### src/rtl/calc_add_arb_pkg.sv
// Shared constants for the calc adder arbiter: kernel data width and slot FSM encodings.
package calc_add_arb_pkg;

    localparam int CALC_DATA_WD = 16;

    localparam logic [1:0] SLOT_IDLE = 2'd0;
    localparam logic [1:0] SLOT_INFL = 2'd1;
    localparam logic [1:0] SLOT_DONE = 2'd2;

endpackage

### src/rtl/calc_add_arb_if.sv
// Requester-side bus of the calc adder arbiter: request handshake, operands and per-requester response slots.
interface calc_add_arb_if #(
    parameter int REQ_NUM = 4,
    parameter int DATA_WD = 16
);
    logic [REQ_NUM-1:0]         req_val_i;
    logic [REQ_NUM-1:0]         req_rdy_o;
    logic [REQ_NUM*DATA_WD-1:0] req_dat_a_i;
    logic [REQ_NUM*DATA_WD-1:0] req_dat_b_i;
    logic [REQ_NUM-1:0]         req_flg_sat_i;
    logic [REQ_NUM-1:0]         rsp_val_o;
    logic [REQ_NUM-1:0]         rsp_rdy_i;
    logic [REQ_NUM*DATA_WD-1:0] rsp_dat_o;

    modport slave (
        input  req_val_i, req_dat_a_i, req_dat_b_i, req_flg_sat_i, rsp_rdy_i,
        output req_rdy_o, rsp_val_o, rsp_dat_o
    );

    modport master (
        output req_val_i, req_dat_a_i, req_dat_b_i, req_flg_sat_i, rsp_rdy_i,
        input  req_rdy_o, rsp_val_o, rsp_dat_o
    );
endinterface

### src/rtl/calc_add_arb_rr.sv
// Generic round-robin arbiter: searches upward from the pointer with wrap; pointer moves past each winner.
module calc_arb_rr #(
    parameter int REQ_NUM = 4,
    localparam int IDX_WD = $clog2(REQ_NUM)
) (
    input  logic               clk,
    input  logic               rst,
    input  logic [REQ_NUM-1:0] i_req,
    output logic [REQ_NUM-1:0] o_gnt,
    output logic [IDX_WD-1:0]  o_gnt_idx,
    output logic               o_gnt_vld
);

    logic [IDX_WD-1:0] r_ptr;
    logic [IDX_WD-1:0] w_cand;
    logic [IDX_WD-1:0] w_ptr_nxt;

    always_comb begin
        o_gnt     = '0;
        o_gnt_idx = '0;
        o_gnt_vld = 1'b0;
        w_cand    = '0;
        for (int off = 0; off < REQ_NUM; off++) begin
            w_cand = IDX_WD'((int'(r_ptr) + off) % REQ_NUM);
            if (!o_gnt_vld && i_req[w_cand]) begin
                o_gnt_vld     = 1'b1;
                o_gnt_idx     = w_cand;
                o_gnt[w_cand] = 1'b1;
            end
        end
    end

    assign w_ptr_nxt = (o_gnt_idx == IDX_WD'(REQ_NUM - 1)) ? '0 : o_gnt_idx + 1'b1;

    always_ff @(posedge clk or posedge rst) begin
        if (rst)            r_ptr <= '0;
        else if (o_gnt_vld) r_ptr <= w_ptr_nxt;
    end

endmodule

### src/rtl/calc_add_knl.sv
// Single-cycle 16-bit signed adder kernel with optional saturation; result valid one cycle after val_i.
module calc_add_knl
    import calc_add_arb_pkg::*;
(
    input  logic                           clk,
    input  logic                           rstn,
    input  logic                           val_i,
    input  logic signed [CALC_DATA_WD-1:0] dat_a_i,
    input  logic signed [CALC_DATA_WD-1:0] dat_b_i,
    input  logic                           sat_i,
    output logic                           val_o,
    output logic signed [CALC_DATA_WD-1:0] dat_o
);

    function automatic logic signed [CALC_DATA_WD-1:0] sat_add(
        input logic signed [CALC_DATA_WD-1:0] a,
        input logic signed [CALC_DATA_WD-1:0] b,
        input logic                           sat
    );
        logic signed [CALC_DATA_WD:0] sum;
        sum = {a[CALC_DATA_WD-1], a} + {b[CALC_DATA_WD-1], b};
        // Overflow shows up as disagreement between the two top bits of the 17-bit sum.
        if (sat && (sum[CALC_DATA_WD] != sum[CALC_DATA_WD-1]))
            return sum[CALC_DATA_WD] ? {1'b1, {(CALC_DATA_WD-1){1'b0}}}
                                     : {1'b0, {(CALC_DATA_WD-1){1'b1}}};
        return sum[CALC_DATA_WD-1:0];
    endfunction

    logic                           r_vld_p1;
    logic signed [CALC_DATA_WD-1:0] r_dat_p1;

    // ---- stage p0 -> p1 ----
    always_ff @(posedge clk or negedge rstn) begin
        if (!rstn) r_vld_p1 <= 1'b0;
        else       r_vld_p1 <= val_i;
    end

    always_ff @(posedge clk) begin
        r_dat_p1 <= sat_add(dat_a_i, dat_b_i, sat_i);
    end

    assign val_o = r_vld_p1;
    assign dat_o = r_dat_p1;

endmodule

### src/rtl/calc_add_arb.sv
// Shares one calc_add_knl among REQ_NUM requesters: round-robin issue, tag tracking, registered response slots.
module calc_add_arb
    import calc_add_arb_pkg::*;
#(
    parameter int REQ_NUM = 4,
    parameter int DATA_WD = CALC_DATA_WD,
    localparam int IDX_WD = $clog2(REQ_NUM)
) (
    input  logic           clk,
    input  logic           rst,
    calc_add_arb_if.slave  bus
);

    logic [1:0]                 r_slot [REQ_NUM];
    logic [REQ_NUM*DATA_WD-1:0] r_rsp_dat;
    logic [REQ_NUM-1:0]         w_elig;
    logic [REQ_NUM-1:0]         w_gnt;
    logic [IDX_WD-1:0]          w_gnt_idx;
    logic                       w_gnt_vld;

    // A slot that just left DONE reads IDLE only from the next cycle, so there is no bypass.
    always_comb begin
        w_elig = '0;
        for (int i = 0; i < REQ_NUM; i++)
            w_elig[i] = bus.req_val_i[i] & (r_slot[i] == SLOT_IDLE) & ~rst;
    end

    calc_arb_rr #(.REQ_NUM(REQ_NUM)) u_arb (
        .clk       (clk),
        .rst       (rst),
        .i_req     (w_elig),
        .o_gnt     (w_gnt),
        .o_gnt_idx (w_gnt_idx),
        .o_gnt_vld (w_gnt_vld)
    );

    assign bus.req_rdy_o = w_gnt;

    // ---- stage p0: operand mux from the granted requester ----
    logic signed [DATA_WD-1:0] w_a_p0;
    logic signed [DATA_WD-1:0] w_b_p0;
    logic                      w_sat_p0;

    assign w_a_p0   = $signed(bus.req_dat_a_i[w_gnt_idx*DATA_WD +: DATA_WD]);
    assign w_b_p0   = $signed(bus.req_dat_b_i[w_gnt_idx*DATA_WD +: DATA_WD]);
    assign w_sat_p0 = bus.req_flg_sat_i[w_gnt_idx];

    logic                      w_knl_vld_p1;
    logic signed [DATA_WD-1:0] w_knl_dat_p1;

    calc_add_knl u_knl (
        .clk     (clk),
        .rstn    (~rst),
        .val_i   (w_gnt_vld),
        .dat_a_i (w_a_p0),
        .dat_b_i (w_b_p0),
        .sat_i   (w_sat_p0),
        .val_o   (w_knl_vld_p1),
        .dat_o   (w_knl_dat_p1)
    );

    // ---- stage p1: owner tag travels alongside the kernel result ----
    logic              r_tag_vld_p1;
    logic [IDX_WD-1:0] r_tag_idx_p1;

    always_ff @(posedge clk or posedge rst) begin
        if (rst) begin
            r_tag_vld_p1 <= 1'b0;
            r_tag_idx_p1 <= '0;
        end else begin
            r_tag_vld_p1 <= w_gnt_vld;
            r_tag_idx_p1 <= w_gnt_idx;
        end
    end

    logic [REQ_NUM-1:0] w_land_p1;

    always_comb begin
        w_land_p1 = '0;
        for (int i = 0; i < REQ_NUM; i++)
            w_land_p1[i] = w_knl_vld_p1 & r_tag_vld_p1 & (r_tag_idx_p1 == IDX_WD'(i));
    end

    // ---- stage p2: per-requester response slots ----
    always_ff @(posedge clk or posedge rst) begin
        if (rst) begin
            r_rsp_dat <= '0;
            for (int i = 0; i < REQ_NUM; i++) r_slot[i] <= SLOT_IDLE;
        end else begin
            for (int i = 0; i < REQ_NUM; i++) begin
                case (r_slot[i])
                    SLOT_IDLE: if (w_gnt[i]) r_slot[i] <= SLOT_INFL;
                    SLOT_INFL: if (w_land_p1[i]) begin
                        r_slot[i]                          <= SLOT_DONE;
                        r_rsp_dat[i*DATA_WD +: DATA_WD] <= w_knl_dat_p1;
                    end
                    SLOT_DONE: if (bus.rsp_rdy_i[i]) r_slot[i] <= SLOT_IDLE;
                    default:   r_slot[i] <= SLOT_IDLE;
                endcase
            end
        end
    end

    always_comb begin
        bus.rsp_val_o = '0;
        for (int i = 0; i < REQ_NUM; i++)
            bus.rsp_val_o[i] = (r_slot[i] == SLOT_DONE);
    end

    assign bus.rsp_dat_o = r_rsp_dat;

endmodule

### src/flat_wrapper.sv
// flat-port wrapper written by rule: the top's interface ports become plain ports
module calc_add_arb_flat import calc_add_arb_pkg::*;
#(
    parameter int REQ_NUM = 4,
    parameter int DATA_WD = CALC_DATA_WD,
    localparam int IDX_WD = $clog2(REQ_NUM)
)
  (clk, rst, bus_req_val_i, bus_req_dat_a_i, bus_req_dat_b_i, bus_req_flg_sat_i, bus_rsp_rdy_i, bus_req_rdy_o, bus_rsp_val_o, bus_rsp_dat_o);
  calc_add_arb_if #(.REQ_NUM(REQ_NUM), .DATA_WD(DATA_WD)) bus_i ();
  input  logic clk;
  input  logic rst;
  input wire logic [$bits(bus_i.req_val_i)-1:0] bus_req_val_i;
  input wire logic [$bits(bus_i.req_dat_a_i)-1:0] bus_req_dat_a_i;
  input wire logic [$bits(bus_i.req_dat_b_i)-1:0] bus_req_dat_b_i;
  input wire logic [$bits(bus_i.req_flg_sat_i)-1:0] bus_req_flg_sat_i;
  input wire logic [$bits(bus_i.rsp_rdy_i)-1:0] bus_rsp_rdy_i;
  output wire logic [$bits(bus_i.req_rdy_o)-1:0] bus_req_rdy_o;
  output wire logic [$bits(bus_i.rsp_val_o)-1:0] bus_rsp_val_o;
  output wire logic [$bits(bus_i.rsp_dat_o)-1:0] bus_rsp_dat_o;
  assign bus_i.req_val_i = bus_req_val_i;
  assign bus_i.req_dat_a_i = bus_req_dat_a_i;
  assign bus_i.req_dat_b_i = bus_req_dat_b_i;
  assign bus_i.req_flg_sat_i = bus_req_flg_sat_i;
  assign bus_i.rsp_rdy_i = bus_rsp_rdy_i;
  assign bus_req_rdy_o = bus_i.req_rdy_o;
  assign bus_rsp_val_o = bus_i.rsp_val_o;
  assign bus_rsp_dat_o = bus_i.rsp_dat_o;
  calc_add_arb #(.REQ_NUM(REQ_NUM), .DATA_WD(DATA_WD)) u_core (.clk(clk), .rst(rst), .bus(bus_i));
endmodule
### config.mk
export PLATFORM = asap7
export DESIGN_NAME = calc_add_arb_flat
export DESIGN_NICKNAME = d
export VERILOG_FILES = /design/src/rtl/calc_add_arb_pkg.sv /design/src/rtl/calc_add_arb_if.sv /design/src/rtl/calc_add_arb_rr.sv /design/src/rtl/calc_add_knl.sv /design/src/rtl/calc_add_arb.sv /design/src/flat_wrapper.sv
export SDC_FILE = /design/constraint.sdc
export NUM_CORES = 1
export LEC_CHECK = 0
export BUFFER_PORTS_ARGS = -buffer_cell BUFx2_ASAP7_75t_R
export CAP_MARGIN = 0
export CORE_MARGIN = 1
export CORE_UTILIZATION = 59
export CORNER = WC
export DETAILED_ROUTE_END_ITERATION = 10
export GPL_ROUTABILITY_DRIVEN = 0
export HOLD_SLACK_MARGIN = 10.0
export PLACE_DENSITY = 0.88
export SLEW_MARGIN = 30
export SYNTH_ARGS = -nofsm -noshare
export SYNTH_HDL_FRONTEND = slang
export SYNTH_SLANG_ARGS = --single-unit
### constraint.sdc
# times in ps, capacitances in fF
create_clock -name clk -period 3520 [get_ports clk]
set_input_delay 0 -clock clk [delete_from_list [all_inputs] [get_ports clk]]
set_output_delay 0 -clock clk [all_outputs]
set_load 5 [all_outputs]
==> summary by stage, run 1 <==
Die
The floorplan die area is 230 µm². The starting density of the core is 60.1%. The floorplan row count is 48. In this run the count of I/O pins placed on the die edge is 214. The die span in y is 15.2 µm. The horizontal die dimension is 15.2 µm. The total area inside the core boundary comes to 170 µm².

Final layout
After filler insertion, the fill cell instance count of the layout stands at 841. The count of cells in the finished layout, fillers not included, comes to 1176. The area growth from synthesis to final layout is 24.1%. 0 antenna diodes ended up in the layout.

The number of nets in the finished design is 1219. Summing all flip-flop and latch instances after layout gives 33.9 µm². In the final layout, the share of cells above drive strength 1 is 45.5%. The combined area of the multi-input logic cells is 58.0 µm².

Timing
Setup repair after global routing left no endpoint under its margin. The number of setup violations in the final report is 0. Across all setup checks in the final design, the least slack found is 1952 ps. Dividing the final minimum period by the clock period gives 44.5%. The count of endpoints failing hold in the final timing report is 0.

The largest clock skew in the final design is 7.80 ps. The total count of max-transition violations in the final report is 0. For this run, the top clock speed supported by timing is 638 MHz. The routed design could run at a clock period as short as 1568 ps. The slew at the pin closest to its max-slew limit is 217 ps.

The aggregate negative setup slack is 0 ps. The worst-case headroom to the max-slew limit is 32.1%.

Place
After detailed placement, the design holds a cell count of 1125. Summed over all nets, the half-perimeter wirelength after detailed placement is 1.80 mm. OpenSTA, run right after detailed placement, puts the worst setup slack at 1883 ps. The number of port buffers is 213.

CTS
Clock tree synthesis inserted a total of 9 buffers. The TritonCTS sink count is 93. The clock-pin slew reported for the worst setup and hold paths after clock tree synthesis is 43 ps. The number of levels in the clock H-tree is 3.

The library cell used as clock root buffer is BUFx4. TritonCTS built the clock tree. In this run the deepest clock path goes through 2 buffers. For the worst-skew pair, the clock arrives at the later sink with an insertion delay of 96 ps. The number of gates resized after CTS was 0.

Detailed routing
The detailed-route vias per instance is 6.94. The post-detailed-route wirelength per cell is 1.90 µm. After the first detailed-routing iteration, the DRC count stood at 203. In this run the remaining antenna-violating nets after routing total 0. The M3 layer wire length in the routed design is 1.05 mm. The wire length on M4 is 330 µm. The detailed-router iteration count before antenna repair is 4.

Across all layers, the routed design uses 8160 vias. For this run, design rule violations remaining after detail routing come to 0. Wires add up to 2.23 mm. After detailed routing, the wire length on M2 is 762 µm.

Yosys
The library cell occupying the most area in the post-synthesis netlist is DFFASRHQNx1. Ranked by instance count, the synthesized netlist is headed by INVx1 (134), DFFASRHQNx1 (77), NAND2x1 (65). The average instance area after synthesis is 0.131 µm².

The share of the Yosys chip area taken by registers is 33.1%. The flop and latch count out of synthesis is 93. Synthesis handed over a netlist of 777 instances.

For this run, the number of Yosys warnings is 1. The number of different library cells used by synthesis comes to 44. The synthesized netlist occupies a cell area of 102 µm². Yosys attributes the largest share of cell area to DFFASRHQNx1 (29%), OA21x2 (6.1%), INVx1 (5.7%), NAND2x1 (5.6%), AO211x2 (5.0%). The dominant synthesized flop cell is DFFASRHQNx1. The share of synthesized flip-flops with an asynchronous set or reset is 82.8%. The most common cell in the synthesized netlist is INVx1. The proportion of netlist area held by the largest area contributor is 28.6%.

Setup path
The slowest library cell on the worst path is FAx1. The nature of the critical path endpoint is a flip-flop. The startpoint of the most critical register-to-register path is u_core.r_slot[5]. The type of element launching the critical path is a flip-flop. The top fanout value on the critical path is 43. For the worst flop-to-flop path, the logic depth is 22.

Data arrives at the worst endpoint at 1647 ps. The required time at the worst-slack endpoint is 3599 ps. The reg-to-reg setup timing slack is 1952 ps. On the worst path, the slowest cell contributes a delay of 137 ps. The end of the worst register-to-register path is u_core.u_knl.dat_o[12]. The critical path goes through BUFx4f > INVx1 > OR4x1 > AOI21x1 > BUFx2 > AOI22x1 > INVx3 > BUFx2 > AO211x2 > AND2x2 > AO32x1 > AOI211x1 > AO211x2 > OA221x2 > MAJx2 > MAJx2 > FAx1 > XNOR2x2 > NAND2x1 > AND2x2 > AND3x1 > OR3x1.

The critical path class is reg -> reg.

Hold path
In this run the worst hold path is classified as in -> reg. The cell depth of the worst min-delay path is 4. The startpoint identified for the worst hold timing path is bus_req_val_i[3]. The worst min-delay path endpoint is u_core.u_arb.r_ptr[1].

Status
The flow ran to the end, and the final reports show no timing, DRC or antenna violations.

Power
In this run the power density over the cells is 1910 nW/µm². In this run the static leakage power is 1230 nW. The maximum ir drop on the vdd rail is 0.703 mV.

Global routing
Summed over all layers, the global routing overflow is 0. Entering global routing, the biggest net connects 44 pins. For this run, the total global-route usage over all layers was measured as 11.8%. The wire length of the first global-routing pass is 3.60 mm. The number of global-route vias before repair came to 7667.

Run
The max-capacitance violation count is 0.
layout by cell type, fill, tap and decap left out, types with 20 or more instances in the layout:
cell,n
AO21x1,44
BUFx2,248
AND3x1,22
INVx1,134
OA211x2,21
NAND2x1,65
DFFASRHQNx1,77
XNOR2x2,20
AO211x2,22
AOI21x1,27
AND2x2,51
OA21x2,61
TIEHIx1,77
layout make-up:
type,count,share of cell area (%)
clock buffers,9,0.725
flip-flops and latches,93,26.7
well taps,96,2.21
multi-input cells,493,45.8
inverters,137,4.79
repair buffers,264,16.5
tie cells,77,2.66
clock inverters,7,0.656
how the worst max path moves through the flow:
stage / start / end / slack [ps] / cells after the start
6_report: u_core.r_slot[5] / u_core.u_knl.dat_o[12] / 1952 / 22
4_1_cts: u_core.r_slot[5] / u_core.u_knl.dat_o[12] / 1882 / 21
5_1_grt: u_core.r_slot[5] / u_core.u_knl.dat_o[14] / 1891 / 22
2_1_floorplan: rst / u_core.u_knl.dat_o[12] / 2337 / 22
3_3_place_gp: u_core.r_slot[5] / u_core.u_knl.dat_o[12] / 1921 / 21
3_5_place_dp: u_core.r_slot[5] / u_core.u_knl.dat_o[12] / 1883 / 21
per-stage QoR:
stage	power (mW)	instance area, µm²	hold slack [ps]	util (%)
6_report	0.242	127	12.3	74.5
5_1_grt	0.251	127	10.8	74.5
4_1_cts	0.240	125	10.8	73.5
3_5_place_dp	0.227	121	29.0	71.4
3_3_place_gp	0.224	120	41.0	70.8
2_1_floorplan	0.203	105	14.4	-
logic make-up (layout without fill, tap and decap cells):
kind of cell | Yosys count | after routing | share of synthesized area [%]
adders and majority gates | 11 | 11 | 1.56
AOI/OAI and AO/OA | 262 | 262 | 33.8
and+or+nand+nor | 195 | 195 | 17.5
xor gates and xnor gates | 25 | 25 | 3.95
other | 1 | 77 | 0.0428
DFF | 93 | 93 | 33.1
buffers and inverters | 190 | 417 | 10.0
where the power goes:
part	internal, mW	switching, mW	total [mW]
clock network	0.00450	0.00850	0.0130
registers	0.0474	0.00931	0.0570
logic	0.0817	0.0894	0.172
total	0.134	0.107	0.242
state kept, by name, indices dropped and copies added, names as in the netlist:
| register | count |
|---|---|
| u_core.u_knl.dat_o | 16 |
| u_core.r_tag_idx_p1 | 2 |
| u_core.bus.rsp_dat_o | 64 |
| u_core.r_slot | 8 |
| u_core.u_arb.r_ptr | 2 |
| u_core.r_tag_vld_p1 | 1 |
per-layer routing:
metal	GRT usage (%)	part of all wire, %	vias up
M5	3.57	4.0	0
M2	26.4	34	4228
M3	23.1	47	654
M6	0	0	0
M7	0	0	-
M1	-	-	3163
M4	4.80	15	115
repair_timing:
action	4_1_cts	5_1_grt
hold buffers	25	0
setup buffers	0	0
endpoints found under the hold margin	56	0
worst max-delay path, delay by kind of cell, from the launching register on:
| kind | cells | cell delay, ps |
|---|---|---|
| DFF | 1 | 110 |
| AOI/OAI and AO/OA | 7 | 407 |
| buffers and inverters | 5 | 424 |
| and+or+nand+nor | 6 | 300 |
| adders and majority gates | 3 | 229 |
| xor gates and xnor gates | 1 | 66 |
Power figures use the tool's default switching activity.
==> run 2, diff against run 1 <==
- CORE_UTILIZATION: 59 -> 49
- PLACE_DENSITY: 0.88 -> 0.79
- clock period: 3520 -> 1427 ps (I/O delays scaled with it)
==> run 2 against run 1 <==
  * Routed wire length is 2.1% higher
  * Clock skew increased by 0.95 ps
  * Via count down 1.2%
  * Fmax up 22%
  * Cell area is 0.71% higher
==> summary by stage, run 2 (synthesis results as in run 1) <==
Status
Run status: finished, final reports clean (unchanged).

Setup path
The slowest library cell on the worst path was FAx1 (unchanged). The type of element launching the critical path is a flip-flop (unchanged). The worst stage delay on the critical path is 124 ps (was 137 ps). The required time at the worst-slack endpoint is 1508 ps (was 3599 ps). The nature of the critical path endpoint is a flip-flop (unchanged). Cell chain of the critical path: BUFx2 > AND4x1 > OA21x2 > BUFx2 > AO221x1 > OA211x2 > OR2x2 > XNOR2x2 > OR5x1 > OA221x2 > MAJx2 > MAJx2 > FAx1 > XNOR2x2 > NAND2x1 > AND2x2 > AND3x1 > OR3x1 (was BUFx4f > INVx1 > OR4x1 > AOI21x1 > BUFx2 > AOI22x1 > INVx3 > BUFx2 > AO211x2 > AND2x2 > AO32x1 > AOI211x1 > AO211x2 > OA221x2 > MAJx2 > MAJx2 > FAx1 > XNOR2x2 > NAND2x1 > AND2x2 > AND3x1 > OR3x1). The critical path class is reg -> reg (unchanged). The worst path arrival time came to 1363 ps (was 1647 ps).

The top fanout value on the critical path is 32 (was 43).

CTS
The number of buffers created by CTS is 9 (unchanged). The maximum root-to-sink buffer count is 2 (unchanged). The library cell used as clock root buffer is BUFx4 (unchanged).

The TritonCTS sink count is 93 (unchanged). The clock network latency to the later pin of the worst-skew pair is 98 ps (was 96 ps). The CTS tree is built (unchanged). The post-CTS setup buffer count is 0 (unchanged). The clock-pin slew reported for the worst setup and hold paths after clock tree synthesis is 42 ps (was 43 ps). The number of instances resized during post-cts repair is 0 (unchanged). The number of levels in the clock H-tree came to 3 (unchanged).

Die
The starting density of the core is 49.7% (was 60.1%). The die span in y is 16.4 µm (was 15.2 µm). The floorplan row count is 53 (was 48). The floorplan die area is 270 µm² (was 230 µm²). The number of top-level design ports was 214 (unchanged). The area of the placeable core is 206 µm² (was 170 µm²). The horizontal die dimension is 16.4 µm (was 15.2 µm).

Final layout
The final design instance area without fill is 128 µm² (was 127 µm²). The share of the core filled with cells is 62.1% (was 74.5%). The share of cells above drive strength 1 is 45.7% (was 45.5%). The area growth from synthesis to final layout is 24.9% (was 24.1%).

The total of fill cells in the finished design came to 1128 (was 841). The number of antenna cells inserted was 0 (unchanged). The most common cell after layout, fill and taps aside is BUFx2 (unchanged). Most used cells in the layout excluding fill and tap cells: BUFx2 (248), INVx1 (134), DFFASRHQNx1 (77), TIEHIx1 (77), NAND2x1 (65) (unchanged). The number of nets in the finished design was 1224 (was 1219). The flip-flop count of the largest register after layout is 64 (unchanged).

Detailed routing
The post-detailed-route wirelength per cell is 1.91 µm (was 1.90 µm). The detailed-route vias per instance is 6.77 (was 6.94). The detailed-router iteration count before antenna repair is 4 (unchanged).

The count of vias placed by the detailed router is 8063 (was 8160). The remaining antenna violation count after routing came to 0 (unchanged). The residual DRC count is 0 (unchanged). The detailed router's first-iteration violation count is 268 (was 203). The total routed wirelength is 2.28 mm (was 2.23 mm).

Timing
The number of setup violations in the final report is 0 (unchanged). The count of endpoints failing hold in the final timing report is 0 (unchanged). The clock period minus final worst setup slack was 1282 ps (was 1568 ps). Setup repair after global routing missed its margin: false (unchanged). The slew at the pin closest to its max-slew limit came to 208 ps (was 217 ps).

The fmax is 780 MHz (was 638 MHz). The largest clock skew in the final design was 8.76 ps (was 7.80 ps). The aggregate negative setup slack is 0 ps (unchanged). The final cycle utilization of the critical path is 89.8% (was 44.5%). The worst-case headroom to the max-slew limit was 35.1% (was 32.1%).

The total count of max-transition violations in the final report was 0 (unchanged).

Global routing
The number of global-route vias before repair is 7474 (was 7667). The aggregate global-route resource usage is 10.2% (was 11.8%). The pin count of the biggest net entering global routing was 66 (was 44).

The total grt overflow is 0 (unchanged). The wire length of the first global-routing pass is 3.61 mm (was 3.60 mm).

Place
The number of port buffers is 213 (unchanged). The instance area at placement came to 121 µm² (about the same). The HPWL after detailed placement is 1.79 mm (was 1.80 mm).

Power
The power consumption was 0.599 mW (was 0.242 mW). The static leakage power came to 1240 nW (was 1230 nW). The switching component of the power is 0.265 mW (was 0.107 mW). The portion of total power attributed to the clock network is 5.7% (was 5.4%).

The power density of the placed cells is 4690 nW/µm² (was 1910 nW/µm²). The maximum ir drop on the vdd rail came to 1.43 mV (was 0.703 mV). The power share of the sequential group is 23.4% (was 23.5%). The switching power share of the total is 44.2% (was 44.3%). The part of the total power dissipated in combinational logic was 70.9% (was 71.1%). The cell internal power dissipation is 0.333 mW (was 0.134 mW).

Hold path
The worst hold path class is in -> reg (unchanged).

Run
The max-capacitance violation count came to 0 (unchanged).
-- run 2: path summary, 6_finish.rpt --
path / from / endpoint / slack (ps) / depth (start not counted)
setup / recovery: u_core.r_slot[5] / u_core.u_knl.dat_o[12] / 145 / 18
hold / removal: bus_req_val_i[1] / u_core.u_arb.r_ptr[1] / 18 / 4
setup reg to reg: u_core.r_slot[5] / u_core.u_knl.dat_o[12] / 145 / 18
hold reg to reg: u_core.bus.rsp_dat_o[26] / u_core.bus.rsp_dat_o[26] / 84 / 1
min in group asynchronous: rst / u_core.r_slot[1] / 23 / 6
max in group asynchronous: rst / u_core.bus.rsp_dat_o[56] / 1269 / 8
-- run 2: final cells by class --
cell class,count,area (µm²),share of cell area [%]
Timing Repair Buffer,269,21.3,16.7
Tie cell,77,3.37,2.64
Clock buffer,10,1.12,0.880
Tap cell,106,3.09,2.42
Sequential cell,93,33.9,26.5
Clock inverter,6,0.744,0.583
Multi-Input combinational cell,493,58.0,45.5
Inverter,137,6.07,4.75
-- run 2: through the flow --
step	instances	setup slack, ps	hold slack [ps]
6_report	1191	145	17.8
5_1_grt	1191	105	16.0
4_1_cts	1175	154	11.7
3_5_place_dp	1134	157	31.3
3_3_place_gp	1132	187	30.2
2_1_floorplan	853	244	14.4
-- run 2: timing repair --
action | in CTS | in global routing
setup endpoints to repair | 0 | 0
hold buffers | 25 | 0
endpoints found under the hold margin | 19 | 0
-- run 2: metal layers --
layer  vias up  track usage [%]  routed length, µm
M7           -                0                  0
M6           0                0                  0
M5           0             2.85                 86
M4          94             4.21                301
M3         542             19.8               1060
M2        4256             23.4                832
M1        3171                -                  -
-- run 2: power by group through the flow --
stage / clock network [mW] / registers [mW] / logic, mW
6_report: 0.0342 / 0.140 / 0.425
5_1_grt: 0.0363 / 0.142 / 0.445
4_1_cts: 0.0343 / 0.140 / 0.419
3_5_place_dp: 0 / 0.142 / 0.415
3_3_place_gp: 0 / 0.142 / 0.411
2_1_floorplan: 0 / 0.137 / 0.363
-- run 2: worst max-delay path, delay by kind of cell (launching register included) --
family | cells | cell delay [ps]
AOI/OAI and AO/OA | 4 | 232
and+or+nand+nor | 7 | 382
xor gates and xnor gates | 2 | 150
adders and majority gates | 3 | 218
DFF | 1 | 94
buffers and inverters | 2 | 171
==> run 3, diff against run 2 <==
- CTS_BUF_LIST: not set -> BUFx16f_ASAP7_75t_R
==> run 3 against run 2 <==
  * Setup slack better by 5.5 ps
  * Critical path type unchanged
  * Highest routed layer unchanged
  * Global-route usage shrank 0.16 points
  * Critical path depth is the same
  * Via count is 1.2% lower
  * Largest power group unchanged
  * Hold slack lost 4.8 ps
  * Count of clock-buffer cells in the layout is 1 lower
  * Clock skew fell by 3.8 ps
==> summary by stage, run 3 (synthesis results as in run 1) <==
Timing
The total count of max-transition violations in the final report is 0 (unchanged). The fmax is 783 MHz (was 780 MHz). The aggregate negative setup slack is 0 ps (unchanged). The slew at the pin closest to its max-slew limit is 208 ps (about the same). The number of setup violations in the final report was 0 (unchanged). The worst-case headroom to the max-slew limit was 35.1% (about the same). The count of endpoints failing hold in the final timing report was 0 (unchanged). Setup repair after global routing missed its margin: false (unchanged). The clock period minus final worst setup slack is 1277 ps (was 1282 ps). The largest clock skew in the final design came to 4.93 ps (was 8.76 ps). The final cycle utilization of the critical path is 89.5% (was 89.8%).

Setup path
The slowest library cell on the worst path is FAx1 (unchanged). The required time at the worst-slack endpoint is 1475 ps (was 1508 ps). Cell chain of the critical path: BUFx2 > AND4x1 > OA21x2 > BUFx2 > AO221x1 > OA211x2 > OR2x2 > XNOR2x2 > OR5x1 > OA221x2 > MAJx2 > MAJx2 > FAx1 > XNOR2x2 > NAND2x1 > AND2x2 > AND3x1 > OR3x1 (unchanged). The number of buffers and inverters on the critical path was 2 (unchanged).

The type of element launching the critical path is a flip-flop (unchanged). The worst stage delay on the critical path is 124 ps (about the same). The startpoint of the most critical register-to-register path is u_core.r_slot[5] (unchanged). The first element of the critical path is u_core.r_slot[5] (unchanged). The kind of cell adding the most delay to the critical path is simple AND/OR/NAND/NOR gates (unchanged). The nature of the critical path endpoint was a flip-flop (unchanged). The top fanout value on the critical path is 32 (unchanged). The worst path arrival time is 1325 ps (was 1363 ps). The critical path class is reg -> reg (unchanged).

Global routing
The aggregate global-route resource usage came to 10.1% (was 10.2%). The wire length of the first global-routing pass was 3.56 mm (was 3.61 mm). The pin count of the biggest net entering global routing was 66 (unchanged). The total grt overflow is 0 (unchanged). The number of global-route vias before repair was 7398 (was 7474).

CTS
The TritonCTS sink count is 93 (unchanged). The library cell used as clock root buffer was BUFx16f (was BUFx4). The CTS tree was built (unchanged). The clock network latency to the later pin of the worst-skew pair was 66 ps (was 98 ps). The post-CTS setup buffer count is 0 (unchanged). The number of levels in the clock H-tree came to 3 (unchanged). The maximum root-to-sink buffer count was 2 (unchanged).

The number of buffers created by CTS is 9 (unchanged). The clock-pin slew reported for the worst setup and hold paths after clock tree synthesis is 17 ps (was 42 ps).

Die
The number of top-level design ports is 214 (unchanged). The area of the placeable core came to 206 µm² (unchanged). The starting density of the core came to 49.7% (unchanged). The floorplan die area came to 270 µm² (unchanged). The horizontal die dimension came to 16.4 µm (unchanged). The floorplan row count is 53 (unchanged). The die span in y came to 16.4 µm (unchanged).

Place
The HPWL after detailed placement was 1.79 mm (unchanged). The number of port buffers is 213 (unchanged). The count of placed standard cells including taps was 1134 (unchanged).

Detailed routing
The detailed-router iteration count before antenna repair is 4 (unchanged). The remaining antenna violation count after routing came to 0 (unchanged). The detailed-route vias per instance is 6.79 (was 6.77). The wire length on M4 was 298 µm (was 301 µm). The M3 layer wire length in the routed design is 1.03 mm (was 1.06 mm). The detailed router's first-iteration violation count is 249 (was 268). The length of routed wiring on M2 is 833 µm (was 832 µm). The residual DRC count was 0 (unchanged). The post-detailed-route wirelength per cell is 1.91 µm (about the same).

The count of vias placed by the detailed router is 7969 (was 8063). The uppermost metal layer occupied by signal nets is M5 (unchanged). The total routed wirelength was 2.25 mm (was 2.28 mm).

Final layout
The share of cells above drive strength 1 is 44.9% (was 45.7%). The most common cell after layout, fill and taps aside is BUFx2 (unchanged). The number of antenna cells inserted is 0 (unchanged). The area growth from synthesis to final layout came to 25.5% (was 24.9%). The non-filler instance count after layout was 1174 (was 1191). The flip-flop count of the largest register after layout came to 64 (unchanged). The number of nets in the finished design is 1207 (was 1224). Most used cells in the layout excluding fill and tap cells: BUFx2 (233), INVx1 (134), DFFASRHQNx1 (77), TIEHIx1 (77), NAND2x1 (65) (was BUFx2 (248), INVx1 (134), DFFASRHQNx1 (77), TIEHIx1 (77), NAND2x1 (65)).

Run
The max-capacitance violation count was 0 (unchanged).

Power
The static leakage power is 1270 nW (was 1240 nW). The power density of the placed cells is 4860 nW/µm² (was 4690 nW/µm²). The power consumption was 0.623 mW (was 0.599 mW). The maximum ir drop on the vdd rail came to 1.63 mV (was 1.43 mV).

Status
Run status: finished, final reports clean (unchanged).

Hold path
The worst hold path class is in -> async (was in -> reg).
-- run 3: changes by cell type in the layout (fill, tap and decap cells not counted), sizes merged --
cell,before,now
BUF,279,261
INV,142,143
-- run 3: tightest hold or removal path, stage by stage --
cell	delay [ps]
BUFx2	24
BUFx2	32
BUFx2	32
INVx3	31
-- run 3: area by class of cell --
type | count | area (µm²)
Clock buffer | 9 | 2.89
Timing Repair Buffer | 252 | 20.1
Clock inverter | 7 | 0.802
Inverter | 137 | 6.07
Tie cell | 77 | 3.37
Multi-Input combinational cell | 493 | 58.0
Fill cell | 1113 | 77.4
Tap cell | 106 | 3.09
Sequential cell | 93 | 33.9
-- run 3: final timing paths --
| check | endpoint | slack, ps | depth (start not counted) |
|---|---|---|---|
| hold / removal | u_core.r_slot[0] | 13 | 4 |
| setup reg to reg | u_core.u_knl.dat_o[12] | 150 | 18 |
| max in group asynchronous | u_core.bus.rsp_dat_o[56] | 1233 | 7 |
| hold reg to reg | u_core.bus.rsp_dat_o[26] | 85 | 1 |
| min in group clk | u_core.r_slot[1] | 16 | 5 |
| setup / recovery | u_core.u_knl.dat_o[12] | 150 | 18 |
-- run 3: timing repair --
action	4_1_cts	5_1_grt
hold buffers	10	0
hold endpoints to repair	16	0
resized for setup	0	0
-- run 3: where the power goes --
group | total [mW] | switching [mW] | internal [mW] | leakage [nW]
Clock | 0.0604 | 0.0246 | 0.0357 | 73.0
Combinational | 0.422 | 0.220 | 0.201 | 953
Sequential | 0.141 | 0.0228 | 0.118 | 240
Total | 0.623 | 0.267 | 0.355 | 1270
-- run 3: through the flow --
step / util, % / setup slack [ps] / cell area, µm² / hold WS [ps]
2_1_floorplan: - / 244 / 105 / 14.4
3_3_place_gp: 58.8 / 187 / 121 / 30.2
3_5_place_dp: 58.9 / 157 / 121 / 31.3
4_1_cts: 61.1 / 161 / 126 / 10.1
5_1_grt: 62.4 / 112 / 128 / 13.2
6_report: 62.4 / 150 / 128 / 13.1
-- run 3: metal layers --
metal / vias to the layer above / track usage [%]
M2: 4180 / 23.2
M7: - / 0
M1: 3137 / -
M4: 93 / 4.19
M5: 0 / 2.90
M6: 0 / 0
M3: 559 / 19.3
